**src/rtl/pair_sched.sv**
```systemverilog
// pair_sched: walks every unordered pair of object slots, presents each pair's
// position/velocity operands to an external collision detector and gathers the
// per-pair result bits into coll_map.
// Optional build macro: PAIR_SCHED_TIMEOUT_EN adds a per-pair watchdog and an
// err output; without it the block waits indefinitely for the detector.
//
// state | meaning
// IDLE  | waiting for start; object table writable
// RUN   | pairs being issued to the detector, det_in_rdy high
// FIN   | single completion cycle, done high
module pair_sched #(
    parameter  int N_OBJ = 8,
    localparam int NPAIR = N_OBJ * (N_OBJ - 1) / 2
) (
    input  logic             clock,
    input  logic             reset,
    input  logic             ld_we,
    input  logic [2:0]       ld_addr,
    input  logic [15:0]      ld_x,
    input  logic [15:0]      ld_y,
    input  logic [15:0]      ld_vx,
    input  logic [15:0]      ld_vy,
    input  logic [15:0]      cfg_r2,
    input  logic             start,
    output logic             busy,
    output logic             done,
    output logic [NPAIR-1:0] coll_map,
    output logic [4:0]       hit_cnt,
    output logic [15:0]      x1,
    output logic [15:0]      y1,
    output logic [15:0]      vx1,
    output logic [15:0]      vy1,
    output logic [15:0]      x2,
    output logic [15:0]      y2,
    output logic [15:0]      vx2,
    output logic [15:0]      vy2,
    output logic [15:0]      r2,
    output logic             det_in_rdy,
    input  logic             det_trial,
    input  logic             det_out_rdy
`ifdef PAIR_SCHED_TIMEOUT_EN
    ,
    output logic             err
`endif
);

    localparam int KW = (NPAIR > 1) ? $clog2(NPAIR) : 1;

    typedef enum logic [1:0] {IDLE, RUN, FIN} state_t;

    typedef struct packed {
        logic [15:0] x;
        logic [15:0] y;
        logic [15:0] vx;
        logic [15:0] vy;
    } obj_t;

    state_t        state_q, state_d;
    obj_t          slot_q [N_OBJ];
    obj_t          slot_v [N_OBJ];
    obj_t          op_a, op_b;
    logic [2:0]    pi_q, pj_q, ni, nj, sel_i, sel_j;
    logic [KW-1:0] k_q;
    logic          drain_q, last_pair, wr_ok;
    logic          go, take, discard, fin;
`ifdef PAIR_SCHED_TIMEOUT_EN
    logic [4:0]    wd_q;
    logic          abort;
`endif

    assign busy      = (state_q != IDLE);
    assign done      = (state_q == FIN);
    assign last_pair = (int'(k_q) == NPAIR - 1);

    // Table view with this cycle's write folded in, so a start in the same
    // cycle as a load already sees the new slot contents.
    always_comb begin
        wr_ok = ld_we && (state_q == IDLE) && (int'(ld_addr) < N_OBJ);
        for (int s = 0; s < N_OBJ; s++) begin
            slot_v[s] = slot_q[s];
            if (wr_ok && (int'(ld_addr) == s))
                slot_v[s] = {ld_x, ld_y, ld_vx, ld_vy};
        end
    end

    // Next pair in (0,1),(0,2)..(N-2,N-1) order and the operands it selects.
    always_comb begin
        if (pj_q == 3'(N_OBJ - 1)) begin
            ni = pi_q + 3'd1;
            nj = pi_q + 3'd2;
        end else begin
            ni = pi_q;
            nj = pj_q + 3'd1;
        end
        sel_i = (state_q == IDLE) ? 3'd0 : ni;
        sel_j = (state_q == IDLE) ? 3'd1 : nj;
        op_a  = '0;
        op_b  = '0;
        for (int s = 0; s < N_OBJ; s++) begin
            if (3'(s) == sel_i) op_a = slot_v[s];
            if (3'(s) == sel_j) op_b = slot_v[s];
        end
    end

    // State register.
    always_ff @(posedge clock) begin
        if (reset) state_q <= IDLE;
        else       state_q <= state_d;
    end

    // Next state and per-cycle control strobes.
    always_comb begin
        state_d = state_q;
        go      = 1'b0;
        take    = 1'b0;
        discard = 1'b0;
        fin     = 1'b0;
`ifdef PAIR_SCHED_TIMEOUT_EN
        abort   = 1'b0;
`endif
        case (state_q)
            IDLE: begin
                if (start) begin
                    go      = 1'b1;
                    state_d = RUN;
                end
            end
            RUN: begin
                if (det_out_rdy) begin
                    // First completion after a reset mid-scan belongs to the
                    // detector's stale pass, not to pair 0.
                    if (drain_q) begin
                        discard = 1'b1;
                    end else begin
                        take = 1'b1;
                        if (last_pair) begin
                            fin     = 1'b1;
                            state_d = FIN;
                        end
                    end
                end
`ifdef PAIR_SCHED_TIMEOUT_EN
                else if (wd_q == 5'd15) begin
                    abort   = 1'b1;
                    state_d = FIN;
                end
`endif
            end
            FIN:     state_d = IDLE;
            default: state_d = IDLE;
        endcase
    end

    // Object table, pair walk, operand registers and result accumulation.
    always_ff @(posedge clock) begin
        if (reset) begin
            for (int s = 0; s < N_OBJ; s++) slot_q[s] <= '0;
            coll_map               <= '0;
            hit_cnt                <= '0;
            {x1, y1, vx1, vy1}     <= '0;
            {x2, y2, vx2, vy2}     <= '0;
            r2                     <= '0;
            det_in_rdy             <= 1'b0;
            pi_q                   <= '0;
            pj_q                   <= '0;
            k_q                    <= '0;
            drain_q                <= (state_q == RUN);
`ifdef PAIR_SCHED_TIMEOUT_EN
            wd_q                   <= '0;
            err                    <= 1'b0;
`endif
        end else begin
            slot_q <= slot_v;
            if (go) begin
                coll_map           <= '0;
                hit_cnt            <= '0;
                k_q                <= '0;
                pi_q               <= 3'd0;
                pj_q               <= 3'd1;
                {x1, y1, vx1, vy1} <= op_a;
                {x2, y2, vx2, vy2} <= op_b;
                r2                 <= cfg_r2;
                det_in_rdy         <= 1'b1;
            end
            if (discard) drain_q <= 1'b0;
            if (take) begin
                coll_map[k_q] <= det_trial;
                hit_cnt       <= hit_cnt + 5'(det_trial);
                if (fin) begin
                    det_in_rdy <= 1'b0;
                end else begin
                    k_q                <= k_q + KW'(1);
                    pi_q               <= ni;
                    pj_q               <= nj;
                    {x1, y1, vx1, vy1} <= op_a;
                    {x2, y2, vx2, vy2} <= op_b;
                end
            end
`ifdef PAIR_SCHED_TIMEOUT_EN
            if (go || discard || take) wd_q <= '0;
            else if (state_q == RUN)   wd_q <= wd_q + 5'd1;
            if (go) begin
                err <= 1'b0;
            end else if (abort) begin
                err        <= 1'b1;
                det_in_rdy <= 1'b0;
            end
`endif
        end
    end

endmodule

```
**config.mk**
```make
export PLATFORM = asap7
export DESIGN_NAME = pair_sched
export DESIGN_NICKNAME = d
export VERILOG_FILES = /design/src/rtl/pair_sched.sv
export SDC_FILE = /design/constraint.sdc
export NUM_CORES = 1
export LEC_CHECK = 0
export ABC_CLOCK_PERIOD_IN_PS = 1030
export BUFFER_PORTS_ARGS = -buffer_cell BUFx4_ASAP7_75t_R
export CORE_AREA = 1 1 37.6 37.8
export CORNER = TC
export CTS_CLUSTER_DIAMETER = 50
export DETAILED_ROUTE_END_ITERATION = 16
export DIE_AREA = 0 0 38.6 38.8
export PLACE_DENSITY_LB_ADDON = 0.25
export SLEW_MARGIN = 10
export SYNTH_ARGS = -nofsm -noshare
export SYNTH_HDL_FRONTEND = slang
export SYNTH_SLANG_ARGS = --single-unit
```
**constraint.sdc**
```tcl
# times in ps, capacitances in fF
create_clock -name clock -period 1030 [get_ports clock]
set_input_delay 206 -clock clock [delete_from_list [all_inputs] [get_ports clock]]
set_output_delay 206 -clock clock [all_outputs]
set_load 2 [all_outputs]
```
==> impl_metrics.ini, run 1 <==
[outcome]
status = completed

[logic_synthesis]
ys_top_cells_by_count = DFFHQNx1, BUFx2, AND2x2
yosysTopAreaCell = DFFHQNx1
netlist_area_um2 = 558.4
syn_area_per_cell_um2 = 0.1278
ys_ff_latch = 704
yosys_warnings = 1
ys.flop_type = DFFHQNx1
ys_seq_area_share_pct = 36.77
synth_cell_types = 39
synth-async-reset-ratio_pct = 0
postSynthCellCount = 4369
postSynthNetCount = 4458
synth_area_leaders = DFFHQNx1, OA211x2, AND2x2
synth.top_cell.area_share_pct = 36.77
synth.most_common_cell = DFFHQNx1

[clock_network]
cts_hold_repair.buffers = 0
clkLatencyLatePin_ps = 106
numCtsBuffers = 42
clock_path_buffers = 3
clk_pin_slew_ps = 16
postCtsSetupBuffers = 0
cts_sinks = 704
cts-root-buf = BUFx8
cts_tree = done
htree_num_levels = 2
cts_resized = 0

[power]
seq_power_share_pct = 47.2
power.total_mw = 1.845
leakagePower_nw = 564.8
clockPowerShare_pct = 36.3
peakVddDrop_uv = 1303
p_comb_share_pct = 16.5
p_int_mw = 1.361
p_sw_uw = 483.6
switching_share_pct = 26.21
powerDensity_mw_per_mm2 = 3147

[sta]
slew_violations = 0
setup-tns-final_ps = 0
post-route-period-util_pct = 73.55
setup_viol = 0
max_clock_freq_mhz = 1320
slew_headroom_pct = 14.56
worst_slew_pin_slew_ps = 273.4
rsz0062_at_grt = false
holdWs_ps = 61.58
timing.final.hold_violations = 0
fin_crit_ps = 757.5
skew_ps = 12.77

[worst_hold_path]
min_path_type = reg -> reg
hold_start = det_in_rdy
hold_depth = 1

[worst_setup_path]
critPathKind = in -> reg
r2r_cells = 7
cp-startpoint = ld_addr[0]
worstPathRequired_ps = 1123
startpoint_type = primary input
cp-end-kind = register
critPathArrivalTime_ps = 850
path_max_fanout = 124
worstReg2RegStart = state_q[0]

[floorplan]
io_pins = 269
rows = 136
die_x_um = 38.60
die_y_um = 38.80
dieArea_mm2 = 0.001498
coreArea_mm2 = 0.001342
start_util_pct = 41.59

[place]
place.gp.congestion = 0.5710
placedCellCount = 4570
hpwl_um = 9461
port-buffer-count = 268

[drt]
drt_iter0_drc = 1213
wl_per_cell_um = 3.692
postRouteAntennaNets = 0
routed_wirelength_um = 17160
via_per_inst = 9.613
dr.pass1.iters = 4
drc = 0
vias = 44660

[finish]
drive_gt1_share_pct = 35.93
num-nets-final = 4364
nFillCells = 6610
fin_cells = 4646
area_delta_synth_final_pct = 5.003
n_antenna_cell = 0

[run]
max_cap_violations = 0

[grt]
grt-ovfl-total = 0
grt_pass1_vias = 37400
grt_util_all_layers_pct = 13.13
grt_pass1_wl_um = 24180
grt_max_degree = 131
## critical path, stage by stage
cell and delay, ps:
BUFx4 41, NAND3x1 36, BUFx3 73, OR4x1 131
BUFx24 65, BUFx24 34, NAND2x1 32, OA211x2 48
OR5x1 42, AO22x2 28
## power groups by stage
stage | Combinational (mW) | Sequential [mW] | Clock (mW)
global route | 0.316 | 0.870 | 0.695
global placement | 0.300 | 0.898 | 0
detailed placement | 0.300 | 0.898 | 0
CTS | 0.301 | 0.872 | 0.672
finish | 0.305 | 0.870 | 0.670
floorplan | 0.231 | 0.896 | 0
## worst paths after layout
kind,to,slack [ps]
setup / recovery,vy1[9],272
hold / removal,det_in_rdy,62
setup reg to reg,vx2[15],338
hold reg to reg,det_in_rdy,62
## registers in the layout, indices dropped and copies added (netlist names), 5 cells and up
register / count
slot_q: 512
coll_map: 28
r2: 16
vx1: 16
vx2: 16
vy1: 16
vy2: 16
x1: 16
x2: 16
y1: 16
y2: 16
hit_cnt: 5
k_q: 5
## layout make-up
type	count	area [um2]	area share [%]
Inverter	322	14.16	2.415
Tap cell	341	9.944	1.696
Clock buffer	70	18.06	3.081
Sequential cell	704	205.3	35.01
Multi-Input combinational cell	2869	302.9	51.67
Timing Repair Buffer	336	35.34	6.028
Clock inverter	4	0.5832	0.09947
## layout by cell type, fill, tap and decap left out, drive strengths merged
master / instances
INV: 325
NAND2: 303
AND5: 59
XNOR2: 4
DFFHQN: 704
AOI22: 1
AND3: 195
CKINVDC: 1
OR5: 86
NAND3: 1
OAI21: 64
AO33: 16
OA211: 334
OA31: 56
AOI211: 28
AND4: 76
OAI22: 45
OA21: 302
AO32: 124
OR2: 22
AND2: 380
AOI21: 97
AO221: 115
BUF: 406
NOR2: 180
OR3: 8
AO21: 244
OR4: 88
XOR2: 1
AO22: 40
## cell families (layout without fill, tap and decap cells)
logic type	count (synthesis)	in the layout	share of synthesized area, %
AOI/OAI and AO/OA	1466	1466	30.94
xor gates and xnor gates	5	5	0.1436
buffers and inverters	796	732	8.990
DFF	704	704	36.77
and+or+nand+nor	1398	1398	23.16
## through the flow
stage | worst slack, ps | instance area [um2] | util (%)
6_report | 272.5 | 586.3 | 43.67
5_1_grt | 281.4 | 586.3 | 43.67
4_1_cts | 347.2 | 585.4 | 43.61
3_5_place_dp | 242.0 | 566.8 | 42.22
3_3_place_gp | 249.1 | 566.8 | 42.22
2_1_floorplan | 553.6 | 558.4 | -
## routing by layer
metal / vias up / wire length, um / GRT usage (%)
M1: 15610 / - / -
M2: 24920 / 6455 / 32.36
M3: 3718 / 7933 / 25.58
M4: 401 / 2302 / 3.848
M5: 6 / 459 / 2.411
M6: 0 / 4 / 0.02888
M7: - / 0 / 0
Note: power is estimated with default switching activity, not from simulation.
==> run 2, diff against run 1 <==
Settings changed: ABC_CLOCK_PERIOD_IN_PS 1030 to 655.
Clock period 1030 ps to 655 ps, I/O delays scaled along.
==> run 2 against run 1 <==
Effect of this change: die area did not move; worst hold slack got worse by 1.5 ps; clock skew fell by 2.0 ps; combinational power rose by 58%; utilization rose by 0.089 points; cell area rose by 0.20%; via count rose by 0.35%; sequential cell count did not move; largest power group unchanged.
==> impl_metrics.ini, run 2 (synthesis results as in run 1) <==
[finish]
n_antenna_cell = 0
num-nets-final = 4392
drive_gt1_share_pct = 36.38
reg_top3 = slot_q (512), coll_map (28)
layout_commonest_cell = DFFHQNx1
final_cell_mix = DFFHQNx1, AND2x2, OA211x2
largest_reg_flops = 512
largest-register = slot_q
area_delta_synth_final_pct = 5.217

[power]
leakagePower_nw = 566.6
peakVddDrop_uv = 2112
powerDensity_mw_per_mm2 = 4862

[worst_setup_path]
worst-path-buf-inv = 1
critPathArrivalTime_ps = 639
r2r_cells = 7
crit_chain = AND2x4 -> INVx2 -> AND2x2 -> AND3x1 -> NAND2x1 -> OAI22x1 -> OA31x2
worstPathRequired_ps = 741
cpPeakStageDelay_ps = 113
startpoint_type = register
cp-end-kind = register
r2r_slack_ps = 102
path_max_fanout = 34
path_delay_family = simple AND/OR/NAND/NOR gates
critPathSlowestCell = NAND2x1
path_depth = 7
critPathKind = reg -> reg

[floorplan]
rows = 136
io_pins = 269
coreArea_mm2 = 0.001342
die_x_um = 38.60
dieArea_mm2 = 0.001498
start_util_pct = 41.59
die_y_um = 38.80

[drt]
drt_iter0_drc = 1083
wl_per_cell_um = 3.687
routed_wirelength_um = 17240
vias = 44820
dr.pass1.iters = 4
drc = 0
postRouteAntennaNets = 0
via_per_inst = 9.584

[sta]
fin_ws_ps = 102.3
skew_ps = 10.79
slew_headroom_pct = 17.71
holdWs_ps = 60.13
setup_viol = 0
worst_slew_pin_slew_ps = 263.3
rsz0062_at_grt = false
slew_violations = 0
timing.final.hold_violations = 0
post-route-period-util_pct = 84.39
setup-tns-final_ps = 0
fin_crit_ps = 552.7
max_clock_freq_mhz = 1809

[clock_network]
postCtsSetupBuffers = 0
cts_tree = done
cts_sinks = 704
clk_pin_slew_ps = 17
clkLatencyLatePin_ps = 104
cts_resized = 0
clock_path_buffers = 3
numCtsBuffers = 42
htree_num_levels = 2
cts-root-buf = BUFx8
cts_hold_repair.buffers = 0

[place]
pre_cts_ws_ps = 109.1
port-buffer-count = 268
hpwl_um = 9789
place.gp.congestion = 0.5728

[grt]
grt_util_all_layers_pct = 13.14
grt-ovfl-total = 0
grt_pass1_wl_um = 24140
grt_pass1_vias = 37180
grt_max_degree = 113

[run]
max_cap_violations = 0

[worst_hold_path]
min_path_type = reg -> reg
hold_depth = 1

[outcome]
status = completed
run 2: changes by cell type in the layout (fill, tap and decap cells not counted):
| cell | previous run | this run |
|---|---|---|
| BUFx3 | 49 | 68 |
| BUFx24 | 6 | 0 |
| INVx3 | 2 | 5 |
| BUFx6f | 15 | 24 |
| BUFx4f | 3 | 9 |
| BUFx2 | 9 | 8 |
run 2: final timing paths:
kind | end | start
max reg2reg | x2[7] | state_q[1]
min reg2reg | det_in_rdy | det_in_rdy
max | x2[7] | state_q[1]
min | det_in_rdy | det_in_rdy
run 2: metal layers:
layer	GRT usage [%]	routed length (um)
M6	0	2
M5	2.600	484
M7	0	0
M3	25.73	7985
M4	4.085	2284
M2	31.81	6486
run 2: power by group:
part / total, mW / leakage [nW] / internal (mW) / switching, mW
sequential: 1.37 / 156 / 1.35 / 0.0185
clock: 1.01 / 26.3 / 0.530 / 0.476
combinational: 0.482 / 385 / 0.214 / 0.268
total: 2.86 / 567 / 2.09 / 0.762
run 2: area by class of cell:
| type | instances | area [um2] |
|---|---|---|
| Fill cell | 6623 | 754.9 |
| Tap cell | 341 | 9.944 |
| Clock inverter | 7 | 0.8019 |
| Inverter | 322 | 14.16 |
| Timing Repair Buffer | 364 | 37.62 |
| Clock buffer | 69 | 16.77 |
| Multi-Input combinational cell | 2869 | 302.9 |
| Sequential cell | 704 | 205.3 |
run 2: stage by stage:
stage | area (um2) | util (%) | power, mW | std cells
6_report | 587.5 | 43.76 | 2.857 | 4676
5_1_grt | 587.5 | 43.76 | 2.912 | 4676
4_1_cts | 587.5 | 43.76 | 2.858 | 4676
3_5_place_dp | 569.9 | 42.45 | 1.887 | 4600
3_3_place_gp | 569.9 | 42.45 | 1.887 | 4600
2_1_floorplan | 558.4 | - | 1.773 | 4369
==> run 3, diff against run 2 <==
Settings changed: ABC_CLOCK_PERIOD_IN_PS 655 to 440.
Clock period 655 ps to 440 ps, I/O delays scaled along.
==> run 3 against run 2 <==
Effect of this change: critical path depth unchanged; clock power grew 50%; global-route usage hardly changed; non-clock buffer count rose by 55; routed wire length barely moved; via count is 1.3% higher; sequential power rose by 49%; critical path type unchanged; largest cell class unchanged.
==> impl_metrics.ini, run 3 (synthesis results as in run 1) <==
[sta]
skew_ps = 10.55
timing.final.hold_violations = 0
slew_violations = 0
fin_ws_ps = 17.26
max_clock_freq_mhz = 2366
slew_headroom_pct = 32.99
setup-tns-final_ps = 0
worst_slew_pin_slew_ps = 214.4
post-route-period-util_pct = 96.08
rsz0062_at_grt = false
fin_crit_ps = 422.7
setup_viol = 0

[clock_network]
cts_tree = done
cts-root-buf = BUFx8
clock_path_buffers = 3
postCtsSetupBuffers = 0
clkLatencyLatePin_ps = 104
htree_num_levels = 2
clk_pin_slew_ps = 17
numCtsBuffers = 42
cts_sinks = 704

[finish]
area_delta_synth_final_pct = 6.886
largest_reg_flops = 512
largest-register = slot_q
final_cell_mix = DFFHQNx1, AND2x2, OA211x2
finalInstanceArea_um2 = 596.8
layout_commonest_cell = DFFHQNx1
reg_top3 = slot_q (512), coll_map (28)
n_antenna_cell = 0
drive_gt1_share_pct = 37.20
num-nets-final = 4447
fin_cells = 4731
nFillCells = 6736

[worst_setup_path]
worstPathRequired_ps = 533
critPathArrivalTime_ps = 516
critPathKind = reg -> reg
startpoint_type = register
path_max_fanout = 85
cp-end-kind = register

[power]
leakagePower_nw = 588.8
power.total_mw = 4.288
peakVddDrop_uv = 3099
powerDensity_mw_per_mm2 = 7185

[grt]
grt_pass1_vias = 37600
grt-ovfl-total = 0
grt_max_degree = 114
grt_pass1_wl_um = 24250
grt_util_all_layers_pct = 13.14

[floorplan]
die_x_um = 38.60
start_util_pct = 41.59
rows = 136
die_y_um = 38.80
io_pins = 269
dieArea_mm2 = 0.001498
coreArea_mm2 = 0.001342

[worst_hold_path]
min_path_type = in -> reg

[drt]
wl_per_cell_um = 3.642
routed_wirelength_um = 17230
vias = 45410
postRouteAntennaNets = 0
dr.pass1.iters = 6
via_per_inst = 9.598
drt_iter0_drc = 1167
drc = 0

[run]
max_cap_violations = 0

[outcome]
status = completed

[place]
port-buffer-count = 268
placement.cell_area_um2 = 579.0
place.gp.congestion = 0.5877
hpwl_um = 10300
placedCellCount = 4655
pre_cts_ws_ps = 16.94
-- run 3: changes by cell type in the layout (fill, tap and decap cells not counted), sizes merged --
cell / delta
CKINVDC: -1
BUF: +53
INV: +3
-- run 3: area by class of cell --
class,instances,area [um2],area share [%]
multi-input combinational,2869,303.0,50.77
inverter,322,14.16,2.372
sequential,704,205.3,34.40
clock buffer,67,17.00,2.849
clock inverter,9,0.7582,0.1270
timing repair buffer,419,46.69,7.823
tap,341,9.944,1.666
-- run 3: path summary, 6_finish.rpt --
path / end / slack, ps / start / cells past startpoint
worst max-delay path: y1[2] / 17 / state_q[0] / 7
worst min-delay path: slot_q[398] / 22 / ld_vy[14] / 3
worst max register to register: y1[2] / 17 / state_q[0] / 7
worst min register to register: det_in_rdy / 60 / det_in_rdy / 1
-- run 3: critical path, cell delays in order, from the launching register on --
cell	delay (ps)
DFFHQNx1	57
AND2x4	31
INVx2	34
OR4x1	60
BUFx24	39
OA211x2	64
OR5x1	51
OA31x2	26
-- run 3: layer usage --
layer	GRT usage (%)	wire length, um
M7	0	0
M6	0	6
M5	2.283	460
M4	4.197	2440
M3	24.98	7769
M2	32.91	6552
-- run 3: timing repair --
| item | CTS | global route |
|---|---|---|
| endpoints found under the setup margin | 0 | 3 |
| resized for setup | 0 | 1 |
| hold buffers | 0 | 0 |
-- run 3: where the power goes --
part	internal, mW	leakage, nW	total, mW	switching (mW)
clock network	0.808	27.0	1.52	0.715
registers	2.01	156	2.04	0.0277
logic	0.328	406	0.729	0.401
-- run 3: metrics by stage --
stage	hold slack, ps	utilization (%)
6_report	22.24	44.46
5_1_grt	14.12	44.46
4_1_cts	13.86	44.45
3_5_place_dp	59.93	43.13
3_3_place_gp	60.20	43.13
2_1_floorplan	57.07	-
